### config.mk
export PLATFORM = asap7
export DESIGN_NAME = issue_queue_flat
export DESIGN_NICKNAME = d
export VERILOG_FILES = /design/src/rtl/issue_queue_if.sv /design/src/rtl/issue_queue.sv /design/src/flat_wrapper.sv
export SDC_FILE = /design/constraint.sdc
export NUM_CORES = 2
export LEC_CHECK = 0
export ABC_CLOCK_PERIOD_IN_PS = 530
export BUFFER_PORTS_ARGS = -buffer_cell BUFx3_ASAP7_75t_R
export CAP_MARGIN = 20
export CORE_MARGIN = 1.5
export CORE_UTILIZATION = 50
export CORNER = TC
export CTS_CLUSTER_DIAMETER = 25
export DETAILED_ROUTE_END_ITERATION = 8
export PLACE_DENSITY = 0.74
export SLEW_MARGIN = 0
export SYNTH_ARGS = -nofsm -noshare
export SYNTH_HDL_FRONTEND = slang
export SYNTH_SLANG_ARGS = --single-unit
### constraint.sdc
# times in ps, capacitances in fF
create_clock -name clk -period 530 [get_ports clk]
set_input_delay 26.5 -clock clk [delete_from_list [all_inputs] [get_ports clk]]
set_output_delay 26.5 -clock clk [all_outputs]
set_load 3 [all_outputs]
### src/rtl/issue_queue_if.sv
// Issue queue bus: flush, dispatch, CDB writeback and issue handshakes plus occupancy.
// master = dispatch/writeback/execute side, slave = the queue itself.
interface issue_queue_if #(
  parameter int unsigned DATA      = 32,
  parameter int unsigned DEPTH     = 8,
  parameter int unsigned ROB_DEPTH = 32,
  parameter int unsigned CMD       = 16
);
  localparam int unsigned TAG  = $clog2(ROB_DEPTH);
  localparam int unsigned CNTW = $clog2(DEPTH + 1);

  logic            flush;
  logic            disp_valid;
  logic            disp_ready;
  logic [TAG-1:0]  disp_tag;
  logic [CMD-1:0]  disp_cmd;
  logic [2:0]      disp_unit;
  logic            disp_src1_rdy;
  logic [TAG-1:0]  disp_src1_tag;
  logic [DATA-1:0] disp_src1_data;
  logic            disp_src2_rdy;
  logic [TAG-1:0]  disp_src2_tag;
  logic [DATA-1:0] disp_src2_data;
  logic            wb_valid;
  logic [TAG-1:0]  wb_tag;
  logic [DATA-1:0] wb_data;
  logic            iss_valid;
  logic            iss_ready;
  logic [TAG-1:0]  iss_tag;
  logic [CMD-1:0]  iss_cmd;
  logic [2:0]      iss_unit;
  logic [DATA-1:0] iss_data1;
  logic [DATA-1:0] iss_data2;
  logic [CNTW-1:0] count;

  modport master (
    output flush, disp_valid, disp_tag, disp_cmd, disp_unit,
           disp_src1_rdy, disp_src1_tag, disp_src1_data,
           disp_src2_rdy, disp_src2_tag, disp_src2_data,
           wb_valid, wb_tag, wb_data, iss_ready,
    input  disp_ready, iss_valid, iss_tag, iss_cmd, iss_unit,
           iss_data1, iss_data2, count
  );

  modport slave (
    input  flush, disp_valid, disp_tag, disp_cmd, disp_unit,
           disp_src1_rdy, disp_src1_tag, disp_src1_data,
           disp_src2_rdy, disp_src2_tag, disp_src2_data,
           wb_valid, wb_tag, wb_data, iss_ready,
    output disp_ready, iss_valid, iss_tag, iss_cmd, iss_unit,
           iss_data1, iss_data2, count
  );
endinterface

### src/rtl/issue_queue.sv
// Compacting out-of-order issue queue: entry 0 is oldest, the oldest ready entry
// issues, CDB writebacks wake pending sources (including entries being shifted
// and entries being dispatched in the same cycle).
// Optional macro ISSUE_QUEUE_WAKEUP_BYPASS_EN: an entry woken by the CDB becomes
// selectable in the same cycle with its operand forwarded from wb_data. Without
// it, selection and issue data come purely from stored state.
module issue_queue #(
  parameter int unsigned DATA      = 32,
  parameter int unsigned DEPTH     = 8,
  parameter int unsigned ROB_DEPTH = 32,
  parameter int unsigned CMD       = 16
) (
  input logic         clk,
  input logic         reset,
  issue_queue_if.slave bus
);
  localparam int unsigned TAG  = $clog2(ROB_DEPTH);
  localparam int unsigned IDXW = $clog2(DEPTH);
  localparam int unsigned CNTW = $clog2(DEPTH + 1);

  typedef struct packed {
    logic [TAG-1:0]  tag;
    logic [CMD-1:0]  cmd;
    logic [2:0]      unit;
    logic            r1;
    logic [TAG-1:0]  t1;
    logic [DATA-1:0] d1;
    logic            r2;
    logic [TAG-1:0]  t2;
    logic [DATA-1:0] d2;
  } entry_t;

  entry_t          ent_q [DEPTH];
  entry_t          ent_d [DEPTH];
  entry_t          woke  [DEPTH];
  entry_t          new_ent;
  entry_t          sel_ent;
  logic [CNTW-1:0] count_q, count_d;
  logic [CNTW-1:0] wr_idx;
  logic [DEPTH-1:0] rdy;
  logic [IDXW-1:0] sel;
  logic            any_rdy;
  logic            iss_valid_c;
  logic            disp_ready_c;
  logic            iss_fire;
  logic            disp_fire;
  logic            m1, m2;

  // CDB wakeup applied to every occupied entry
  always_comb begin
    for (int i = 0; i < int'(DEPTH); i++) begin
      woke[i] = ent_q[i];
      if (bus.wb_valid && (CNTW'(i) < count_q)) begin
        if (!ent_q[i].r1 && (ent_q[i].t1 == bus.wb_tag)) begin
          woke[i].r1 = 1'b1;
          woke[i].d1 = bus.wb_data;
        end
        if (!ent_q[i].r2 && (ent_q[i].t2 == bus.wb_tag)) begin
          woke[i].r2 = 1'b1;
          woke[i].d2 = bus.wb_data;
        end
      end
    end
  end

  // Oldest-ready selection
  always_comb begin
    rdy = '0;
    sel = '0;
    for (int i = 0; i < int'(DEPTH); i++) begin
`ifdef ISSUE_QUEUE_WAKEUP_BYPASS_EN
      rdy[i] = (CNTW'(i) < count_q) && woke[i].r1 && woke[i].r2;
`else
      rdy[i] = (CNTW'(i) < count_q) && ent_q[i].r1 && ent_q[i].r2;
`endif
    end
    for (int i = int'(DEPTH) - 1; i >= 0; i--) begin
      if (rdy[i]) sel = IDXW'(i);
    end
    any_rdy = |rdy;
  end

  assign iss_valid_c  = any_rdy && !bus.flush && !reset;
  assign disp_ready_c = reset || (count_q < CNTW'(DEPTH));
  assign iss_fire     = iss_valid_c && bus.iss_ready;
  assign disp_fire    = bus.disp_valid && disp_ready_c && !bus.flush && !reset;

  // Issue payload, zero whenever nothing is offered
  always_comb begin
`ifdef ISSUE_QUEUE_WAKEUP_BYPASS_EN
    sel_ent = woke[sel];
`else
    sel_ent = ent_q[sel];
`endif
    if (!iss_valid_c) sel_ent = '0;
  end

  assign bus.iss_valid  = iss_valid_c;
  assign bus.disp_ready = disp_ready_c;
  assign bus.iss_tag    = sel_ent.tag;
  assign bus.iss_cmd    = sel_ent.cmd;
  assign bus.iss_unit   = sel_ent.unit;
  assign bus.iss_data1  = sel_ent.d1;
  assign bus.iss_data2  = sel_ent.d2;
  assign bus.count      = count_q;

  // Incoming entry with same-cycle CDB bypass on pending sources
  always_comb begin
    m1 = !bus.disp_src1_rdy && bus.wb_valid && (bus.disp_src1_tag == bus.wb_tag);
    m2 = !bus.disp_src2_rdy && bus.wb_valid && (bus.disp_src2_tag == bus.wb_tag);
    new_ent      = '0;
    new_ent.tag  = bus.disp_tag;
    new_ent.cmd  = bus.disp_cmd;
    new_ent.unit = bus.disp_unit;
    new_ent.r1   = bus.disp_src1_rdy || m1;
    new_ent.t1   = bus.disp_src1_tag;
    new_ent.d1   = m1 ? bus.wb_data : bus.disp_src1_data;
    new_ent.r2   = bus.disp_src2_rdy || m2;
    new_ent.t2   = bus.disp_src2_tag;
    new_ent.d2   = m2 ? bus.wb_data : bus.disp_src2_data;
  end

  // Next state: compaction on issue, append on dispatch, flush clears occupancy
  always_comb begin
    wr_idx = count_q - CNTW'(iss_fire);
    for (int i = 0; i < int'(DEPTH) - 1; i++) begin
      ent_d[i] = (iss_fire && (IDXW'(i) >= sel)) ? woke[i + 1] : woke[i];
    end
    ent_d[DEPTH-1] = woke[DEPTH-1];
    for (int i = 0; i < int'(DEPTH); i++) begin
      if (disp_fire && (CNTW'(i) == wr_idx)) ent_d[i] = new_ent;
    end
    count_d = count_q + CNTW'(disp_fire) - CNTW'(iss_fire);
    if (bus.flush) count_d = '0;
  end

  // State registers with synchronous reset
  always_ff @(posedge clk) begin
    if (reset) begin
      count_q <= '0;
      for (int i = 0; i < int'(DEPTH); i++) ent_q[i] <= '0;
    end else begin
      count_q <= count_d;
      for (int i = 0; i < int'(DEPTH); i++) ent_q[i] <= ent_d[i];
    end
  end
endmodule

### src/flat_wrapper.sv
// flat-port wrapper written by rule: the top's interface ports become plain ports
module issue_queue_flat 
#(
  parameter int unsigned DATA      = 32,
  parameter int unsigned DEPTH     = 8,
  parameter int unsigned ROB_DEPTH = 32,
  parameter int unsigned CMD       = 16
)
  (clk, reset, bus_flush, bus_disp_valid, bus_disp_tag, bus_disp_cmd, bus_disp_unit, bus_disp_src1_rdy, bus_disp_src1_tag, bus_disp_src1_data, bus_disp_src2_rdy, bus_disp_src2_tag, bus_disp_src2_data, bus_wb_valid, bus_wb_tag, bus_wb_data, bus_iss_ready, bus_disp_ready, bus_iss_valid, bus_iss_tag, bus_iss_cmd, bus_iss_unit, bus_iss_data1, bus_iss_data2, bus_count);
  issue_queue_if #(.DATA(DATA), .DEPTH(DEPTH), .ROB_DEPTH(ROB_DEPTH), .CMD(CMD)) bus_i ();
  input logic clk;
  input logic reset;
  input wire logic [$bits(bus_i.flush)-1:0] bus_flush;
  input wire logic [$bits(bus_i.disp_valid)-1:0] bus_disp_valid;
  input wire logic [$bits(bus_i.disp_tag)-1:0] bus_disp_tag;
  input wire logic [$bits(bus_i.disp_cmd)-1:0] bus_disp_cmd;
  input wire logic [$bits(bus_i.disp_unit)-1:0] bus_disp_unit;
  input wire logic [$bits(bus_i.disp_src1_rdy)-1:0] bus_disp_src1_rdy;
  input wire logic [$bits(bus_i.disp_src1_tag)-1:0] bus_disp_src1_tag;
  input wire logic [$bits(bus_i.disp_src1_data)-1:0] bus_disp_src1_data;
  input wire logic [$bits(bus_i.disp_src2_rdy)-1:0] bus_disp_src2_rdy;
  input wire logic [$bits(bus_i.disp_src2_tag)-1:0] bus_disp_src2_tag;
  input wire logic [$bits(bus_i.disp_src2_data)-1:0] bus_disp_src2_data;
  input wire logic [$bits(bus_i.wb_valid)-1:0] bus_wb_valid;
  input wire logic [$bits(bus_i.wb_tag)-1:0] bus_wb_tag;
  input wire logic [$bits(bus_i.wb_data)-1:0] bus_wb_data;
  input wire logic [$bits(bus_i.iss_ready)-1:0] bus_iss_ready;
  output wire logic [$bits(bus_i.disp_ready)-1:0] bus_disp_ready;
  output wire logic [$bits(bus_i.iss_valid)-1:0] bus_iss_valid;
  output wire logic [$bits(bus_i.iss_tag)-1:0] bus_iss_tag;
  output wire logic [$bits(bus_i.iss_cmd)-1:0] bus_iss_cmd;
  output wire logic [$bits(bus_i.iss_unit)-1:0] bus_iss_unit;
  output wire logic [$bits(bus_i.iss_data1)-1:0] bus_iss_data1;
  output wire logic [$bits(bus_i.iss_data2)-1:0] bus_iss_data2;
  output wire logic [$bits(bus_i.count)-1:0] bus_count;
  assign bus_i.flush = bus_flush;
  assign bus_i.disp_valid = bus_disp_valid;
  assign bus_i.disp_tag = bus_disp_tag;
  assign bus_i.disp_cmd = bus_disp_cmd;
  assign bus_i.disp_unit = bus_disp_unit;
  assign bus_i.disp_src1_rdy = bus_disp_src1_rdy;
  assign bus_i.disp_src1_tag = bus_disp_src1_tag;
  assign bus_i.disp_src1_data = bus_disp_src1_data;
  assign bus_i.disp_src2_rdy = bus_disp_src2_rdy;
  assign bus_i.disp_src2_tag = bus_disp_src2_tag;
  assign bus_i.disp_src2_data = bus_disp_src2_data;
  assign bus_i.wb_valid = bus_wb_valid;
  assign bus_i.wb_tag = bus_wb_tag;
  assign bus_i.wb_data = bus_wb_data;
  assign bus_i.iss_ready = bus_iss_ready;
  assign bus_disp_ready = bus_i.disp_ready;
  assign bus_iss_valid = bus_i.iss_valid;
  assign bus_iss_tag = bus_i.iss_tag;
  assign bus_iss_cmd = bus_i.iss_cmd;
  assign bus_iss_unit = bus_i.iss_unit;
  assign bus_iss_data1 = bus_i.iss_data1;
  assign bus_iss_data2 = bus_i.iss_data2;
  assign bus_count = bus_i.count;
  issue_queue #(.DATA(DATA), .DEPTH(DEPTH), .ROB_DEPTH(ROB_DEPTH), .CMD(CMD)) u_core (.clk(clk), .reset(reset), .bus(bus_i));
endmodule
======== Word level (Yosys, flattened, before mapping) ========
Memories as Yosys holds them, arrays and structs flattened.
Index checks and enable logic that the tools add are counted.
word-level totals
  register bits after elaboration ......... 4
  bits in writable memories ............... 800
  input bits .............................. 143
  output and inout port bits .............. 94
  word-level logic and storage cells ...... 238
  memories kept ........................... 1
cells by class
  $add $sub $neg .......................... 3
  $lt $le $gt $ge ......................... 16
  equality and inequality tests ........... 25
  multiplexer cells ....................... 93
  bitwise gates (word level) .............. 8
  reduce and logical (&&, ||, !) cells .... 91
memories
  name          words  width  read ports  clocked after Yosys merged registers in  write ports  line               RTL
  u_core.ent_q  8      100    9           0                                        8            issue_queue.sv:33  entry_t ent_q [DEPTH];
operators with widths
  kind                                                                                number
  100-bit two-way mux                                                                 24
  32-bit two-way mux                                                                  26
  33-bit two-way mux                                                                  8
  5-bit == test                                                                       18
  1-bit logical AND                                                                   65
  1-bit two-way mux                                                                   27
  3-bit two-way mux                                                                   8
  1-bit zero test                                                                     20
  3-bit by 4-bit == test with 1-bit output, first input constant                      4
  3-bit by 4-bit less-than comparator with 1-bit output, first input constant         4
  3-bit greater-or-equal comparator, first input constant                             3
  2-bit by 4-bit == test with 1-bit output, first input constant                      2
  1-bit by 4-bit less-than comparator with 1-bit output, first input constant         2
  2-bit by 4-bit less-than comparator with 1-bit output, first input constant         2
  1-bit bitwise OR                                                                    8
  8-bit OR reduction                                                                  1
  4-bit by 1-bit subtractor with 4-bit output                                         2
  1-bit by 3-bit greater-or-equal comparator with 1-bit output, first input constant  2
  2-bit by 3-bit greater-or-equal comparator with 1-bit output, first input constant  2
  4-bit by 1-bit adder with 4-bit output                                              1
  1-bit by 4-bit == test with 1-bit output, first input constant                      1
  4-bit zero test                                                                     1
  4-bit less-than comparator, second input constant                                   1
  1-bit logical OR                                                                    3
  2-bit OR reduction                                                                  1

======== Depth between registers and ports, before layout ========
  word-level depth ........................ 16
  depth in mapped cells ................... 13
  gate-level depth less buffers ........... 8

======== Worst setup path before layout ========
Ideal clock, no wire load.
  path kind ............................... reg-to-output
  from .................................... register u_core.count_q[2] (netlist: u_core.bus.count[2])
  to ...................................... output bus_iss_data1[10]
  arrival ................................. 401.5 ps
  required time ........................... 503.5 ps
  path slack .............................. 102.0 ps
  stages on the path, launching flop included .. 14
  path buffers ............................ 7
  path through ............................ DFFHQNx1 -> BUFx6f -> OA211x2 -> BUFx3 -> OA21x2 -> OA211x2 -> BUFx3 -> BUFx4f -> BUFx2 -> BUFx3 -> BUFx3 -> OAI21x1 -> AO21x1 -> OA211x2
between the ends
  longest elaborated chain between the ends .. 13
  elaborated cells between the ends (all ways) .. 37
  classes of those cells .................. order compare (8); mux (9); reduce/logical (19); memory (1)
ends and longest elaborated chain
  element                                                line                RTL
  start: declaration                                     issue_queue.sv:38   logic [CNTW-1:0] count_q, count_d;
  start signal: assignment                               issue_queue.sv:143  count_q <= count_d;
  3-bit by 4-bit less-than comparator with 1-bit output  issue_queue.sv:74   rdy[i] = (CNTW'(i) < count_q) && ent_q[i].r1 && ent_q[i].r2;
  1-bit logical AND (2 in a row)                         issue_queue.sv:74
  3-bit two-way mux (8 in a row)                         issue_queue.sv:78   if (rdy[i]) sel = IDXW'(i);
  memory read 8 x 100 bit                                --
  100-bit two-way mux (*)                                issue_queue.sv:95   if (!iss_valid_c) sel_ent = '0;
  end: declaration                                       flat_wrapper.sv:33  output wire logic [$bits(bus_i.iss_data1)-1:0] bus_iss_data1;
Mark *: on every way between the ends. The rest lies on a longest branch, timed or not.

======== Worst setup path after layout ========
  from .................................... register u_core.count_q[3] (netlist: u_core.bus.count[3])
  to ...................................... output bus_iss_unit[0]
between the ends
  longest elaborated chain between the ends .. 13
  elaborated cells between the ends (all ways) .. 37
  classes of those cells .................. order compare (8); mux (9); reduce/logical (19); memory (1)
ends and longest elaborated chain
  element                                                line                RTL
  3-bit by 4-bit less-than comparator with 1-bit output  issue_queue.sv:74
  1-bit logical AND (2 in a row)                         issue_queue.sv:74
  3-bit two-way mux (8 in a row)                         issue_queue.sv:78
  memory read 8 x 100 bit                                --
  100-bit two-way mux (*)                                issue_queue.sv:95
  end: declaration                                       flat_wrapper.sv:32  output wire logic [$bits(bus_i.iss_unit)-1:0] bus_iss_unit;
Marked as above.

==> out/qor.txt <==
=====================================================================================================
Cell types with the highest counts after synthesis ..................................... AO21x1 (1030), OA211x2 (874), DFFHQNx1 (804)
Share of the synthesized netlist area taken by xor and xnor gates ......................        1.59%
Synth warnings .........................................................................            1
Area share of the largest cell type after synthesis ....................................        29.0%
Maximum clock skew at final layout .....................................................      11.0 ps
Count of input and output buffers ......................................................          236
Share of cells above drive strength 1 ..................................................        39.6%
CP Data Required Time ..................................................................       503 ps
Via count of the routed design .........................................................        72.6k
Clock Sink Count .......................................................................          804
Power density relative to cell area ....................................................  4020 nW/um2
CTS clock-pin slew for the worst setup and hold paths ..................................        19 ps
Async S/R FF share, synth ..............................................................           0%
Antenna Nets Post-Route ................................................................            0
Number of storage elements in the synthesis netlist ....................................          804
Inserted Clock Buffers .................................................................           47
Core outline area ......................................................................     1610 um2
Number of violations reported at the end of detailed-routing iteration 0 ...............         1874
Fraction of power spent switching nets .................................................        25.3%
Max-slew violation count ...............................................................           25
Fraction of the mapped netlist area in compound gates ..................................        38.3%
Count of unresolved DRC violations after routing .......................................            0
Source-to-sink clock delay at the later pin of the worst-skew pair .....................       110 ps
Share of total power in sequential cells ...............................................        51.0%
Clock tree from TritonCTS ..............................................................         done
CP top delay family .................................................................... compound AO/OA/AOI/OAI gates
Placed cell area .......................................................................      807 um2
Static power due to leakage ............................................................      1.06 uW
Number of global-route vias before repair ..............................................        61.7k
Fraction of power consumed by combinational cells ......................................         9.3%
Relative max-transition margin .........................................................       -7.99%
Number of distinct library cells after synthesis .......................................           44
Deepest clock path buffer count ........................................................            3
Final cycle utilization of the critical path ...........................................         116%
Final critical-path required period ....................................................       613 ps
H-tree level count .....................................................................            2
HPWL after detailed placement ..........................................................     16200 um
Post-route setup slack .................................................................     -83.3 ps
Die ar. ................................................................................     1870 um2
Total length of routed wires ...........................................................     27900 um
Synthesis-to-layout area growth ........................................................        9.59%
Average cell area after synthesis ......................................................    0.117 um2
Violations in the final reports ........................................................ max-slew violations, negative setup slack
Routed WL per cell .....................................................................      3.67 um
Net Sw Power ...........................................................................       903 uW
Cell depth of the worst flop-to-flop path ..............................................           10
Routability Congestion .................................................................        0.613
Critical path launch point type ........................................................         flop
Clock root buffer master ...............................................................        BUFx8
Routed via count divided by cell count .................................................         9.56
Fraction of power consumed by the clock network ........................................        39.7%
Post-synthesis share of cell area spent on full adders, half adders and majority gates .           0%
Most instantiated library cell after synthesis .........................................       AO21x1
Largest family of logic cells by synthesized area ...................................... compound AO/OA/AOI/OAI gates
Primary FF master, synth ...............................................................     DFFHQNx1
Core Rows ..............................................................................          148
Cells on Worst Hold Path ...............................................................            4
Total negative slack ...................................................................     -4055 ps
Origin of the worst min-delay path ..................................................... bus_disp_src2_tag[0]
List of cells traversed by the critical path ........................................... OA211x2 -> BUFx3 -> NOR2x1 -> OA21x2 -> AOI21x1 -> BUFx12 -> OA211x2 -> OR3x1 -> AND3x1 -> BUFx3
Maximum cell stage delay along the critical path .......................................        86 ps
P_int ..................................................................................      2660 uW
Effective utilization at floorplan .....................................................        50.4%
First-pass GRT wire length .............................................................     38900 um
Synthesized netlist net count ..........................................................         7047
Final-report setup violation count .....................................................           88
Cells after synthesis ..................................................................         6904
Global-route total usage across every layer ............................................        16.9%
Ant. Diodes ............................................................................            0
Fmax ...................................................................................     1630 MHz
Startpoint of the lowest-slack register-to-register path ............................... u_core.bus.count[2]$_SDFF_PP0_
Storage cell area ......................................................................      234 um2
Critical path depth ....................................................................           10
Max VDD drop ...........................................................................      2690 uV
Largest fanout of any net on the critical path .........................................           65
Post-layout nets .......................................................................         7338
Cell area after synthesis ..............................................................      809 um2
Width of the die .......................................................................      43.2 um
Top area cells in the synthesized netlist .............................................. DFFHQNx1 (29%), OA211x2 (13%), AO21x1 (11%)
Worst EP arrival .......................................................................       587 ps
Critical Path Slowest Stage Cell .......................................................      OA211x2
Area of the multi-input gates ..........................................................      497 um2
Total non-filler cell area in the finished layout ......................................      887 um2
Total gr overflow ......................................................................            0
Number of top-level design ports .......................................................          237
Count of final hold-check violations ...................................................            0
Class of the most critical hold timing path ............................................    in -> reg
Cell type with the largest total area after synthesis ..................................     DFFHQNx1
Chip Height ............................................................................      43.2 um
Launching instance or port of the critical path ........................................ u_core.bus.count[3]$_SDFF_PP0_
Worst Tran Pin Value ...................................................................       346 ps
Layout fillers .........................................................................         8092
Run status ............................................................................. complete, but fails checks
CP Capture Type ........................................................................ primary output
Maximum number of pins on one net before global-route repair ...........................          141
Unrepaired setup endpoints after global routing ........................................         true
Register area share after synthesis ....................................................        29.0%
Area share of and/or/nand/nor cells after synthesis ....................................        21.0%
Bufs and invs on worst path ............................................................            3
Setup Crit Path Kind ...................................................................   reg -> out
First-pass iteration count of the detailed router ......................................            6
Maximum Capacitance Violations .........................................................            0
=====================================================================================================
[routing by layer]
metal | global-route usage [%] | wire, um | vias up
M1 | - | - | 24722
M2 | 37.4 | 8100 | 38739
M3 | 34.6 | 13300 | 8179
M4 | 5.60 | 5150 | 946
M5 | 4.71 | 1310 | 31
M6 | 0.00991 | 24 | 8
M7 | 0.157 | 44 | -
[kinds of logic (layout without fill, tap and decap cells)]
kind of cell | after synthesis | count (layout)
xor gates and xnor gates | 80 | 80
AOI/OAI and AO/OA | 2815 | 2816
and+or+nand+nor | 1929 | 1929
buffers and inverters | 1276 | 1599
DFF | 804 | 804
[area by class of cell]
| type | count | share of cell area [%] |
|---|---|---|
| Inverter | 501 | 2.48 |
| Tap cell | 371 | 1.22 |
| Multi-Input combinational cell | 4825 | 56.1 |
| Clock buffer | 72 | 2.03 |
| Timing Repair Buffer | 1016 | 11.6 |
| Clock inverter | 10 | 0.166 |
| Sequential cell | 804 | 26.4 |
[what timing repair did]
item	in CTS	in global routing
resized for setup	138	141
gates cloned	23	16
hold buffers	468	0
endpoints found under the hold margin	777	0
setup buffers	31	30
setup endpoints to repair	89	89
pin swaps	16	38
[placed cells by master (no fill, tap or decap), types with 46 or more instances in the layout]
cell      count
AND2x4       73
OR3x1       161
AO221x1      46
OAI21x1     143
AO32x1       67
BUFx2       482
OA21x2      131
BUFx16f      50
AND2x2      433
OA211x2     874
AO22x1       47
DFFHQNx1    801
NAND2x1     793
AO21x1     1024
BUFx3       314
OR2x2       139
INVx1       498
AND3x1      123
AOI21x1     143
NOR2x1      160
OAI22x1     278
BUFx6f      149
[registers in the layout, indices dropped and copies added, names as in the netlist]
name,flops
u_core.bus.count,4
u_core.ent_q,800
[final timing paths]
kind / slack, ps / end
worst min-delay path: 6 / u_core.ent_q[7][32]$_SDFFE_PP0P_
worst max register to register: 11 / u_core.ent_q[1][17]$_SDFF_PP0_
worst min register to register: 65 / u_core.ent_q[0][12]$_SDFFE_PP0P_
worst max-delay path: -83 / bus_iss_unit[0]
[power by group through the flow]
| stage | Combinational (uW) | Sequential (uW) | Clock (uW) |
|---|---|---|---|
| final | 333 | 1820 | 1410 |
| after global routing | 341 | 1810 | 1450 |
| after CTS | 326 | 1820 | 1400 |
| after detailed placement | 275 | 1880 | 0 |
| after global placement | 274 | 1880 | 0 |
| after floorplan | 212 | 1880 | 0 |
[worst register-to-register path, delay by kind of cell, from the launching register on]
kind                   cells  stage delay [ps]
flip-flops                 1               66
buffers and inverters      3               92
AO/OA/AOI/OAI              3              104
AND/OR/NAND/NOR            4              241
[through the flow]
step | cells | power (uW) | utilization [%] | setup WS, ps | hold slack (ps)
final | 7599 | 3570 | 55.2 | -83.3 | 6.42
after global routing | 7599 | 3600 | 55.2 | -91.0 | 0.421
after CTS | 7555 | 3540 | 54.4 | -34.8 | 0.0839
after detailed placement | 6951 | 2160 | 50.3 | 7.38 | 55.4
after global placement | 6951 | 2160 | 50.3 | 12.2 | 55.3
after floorplan | 6904 | 2090 | - | 102 | 36.0
Note: power is estimated with default switching activity, not from simulation.
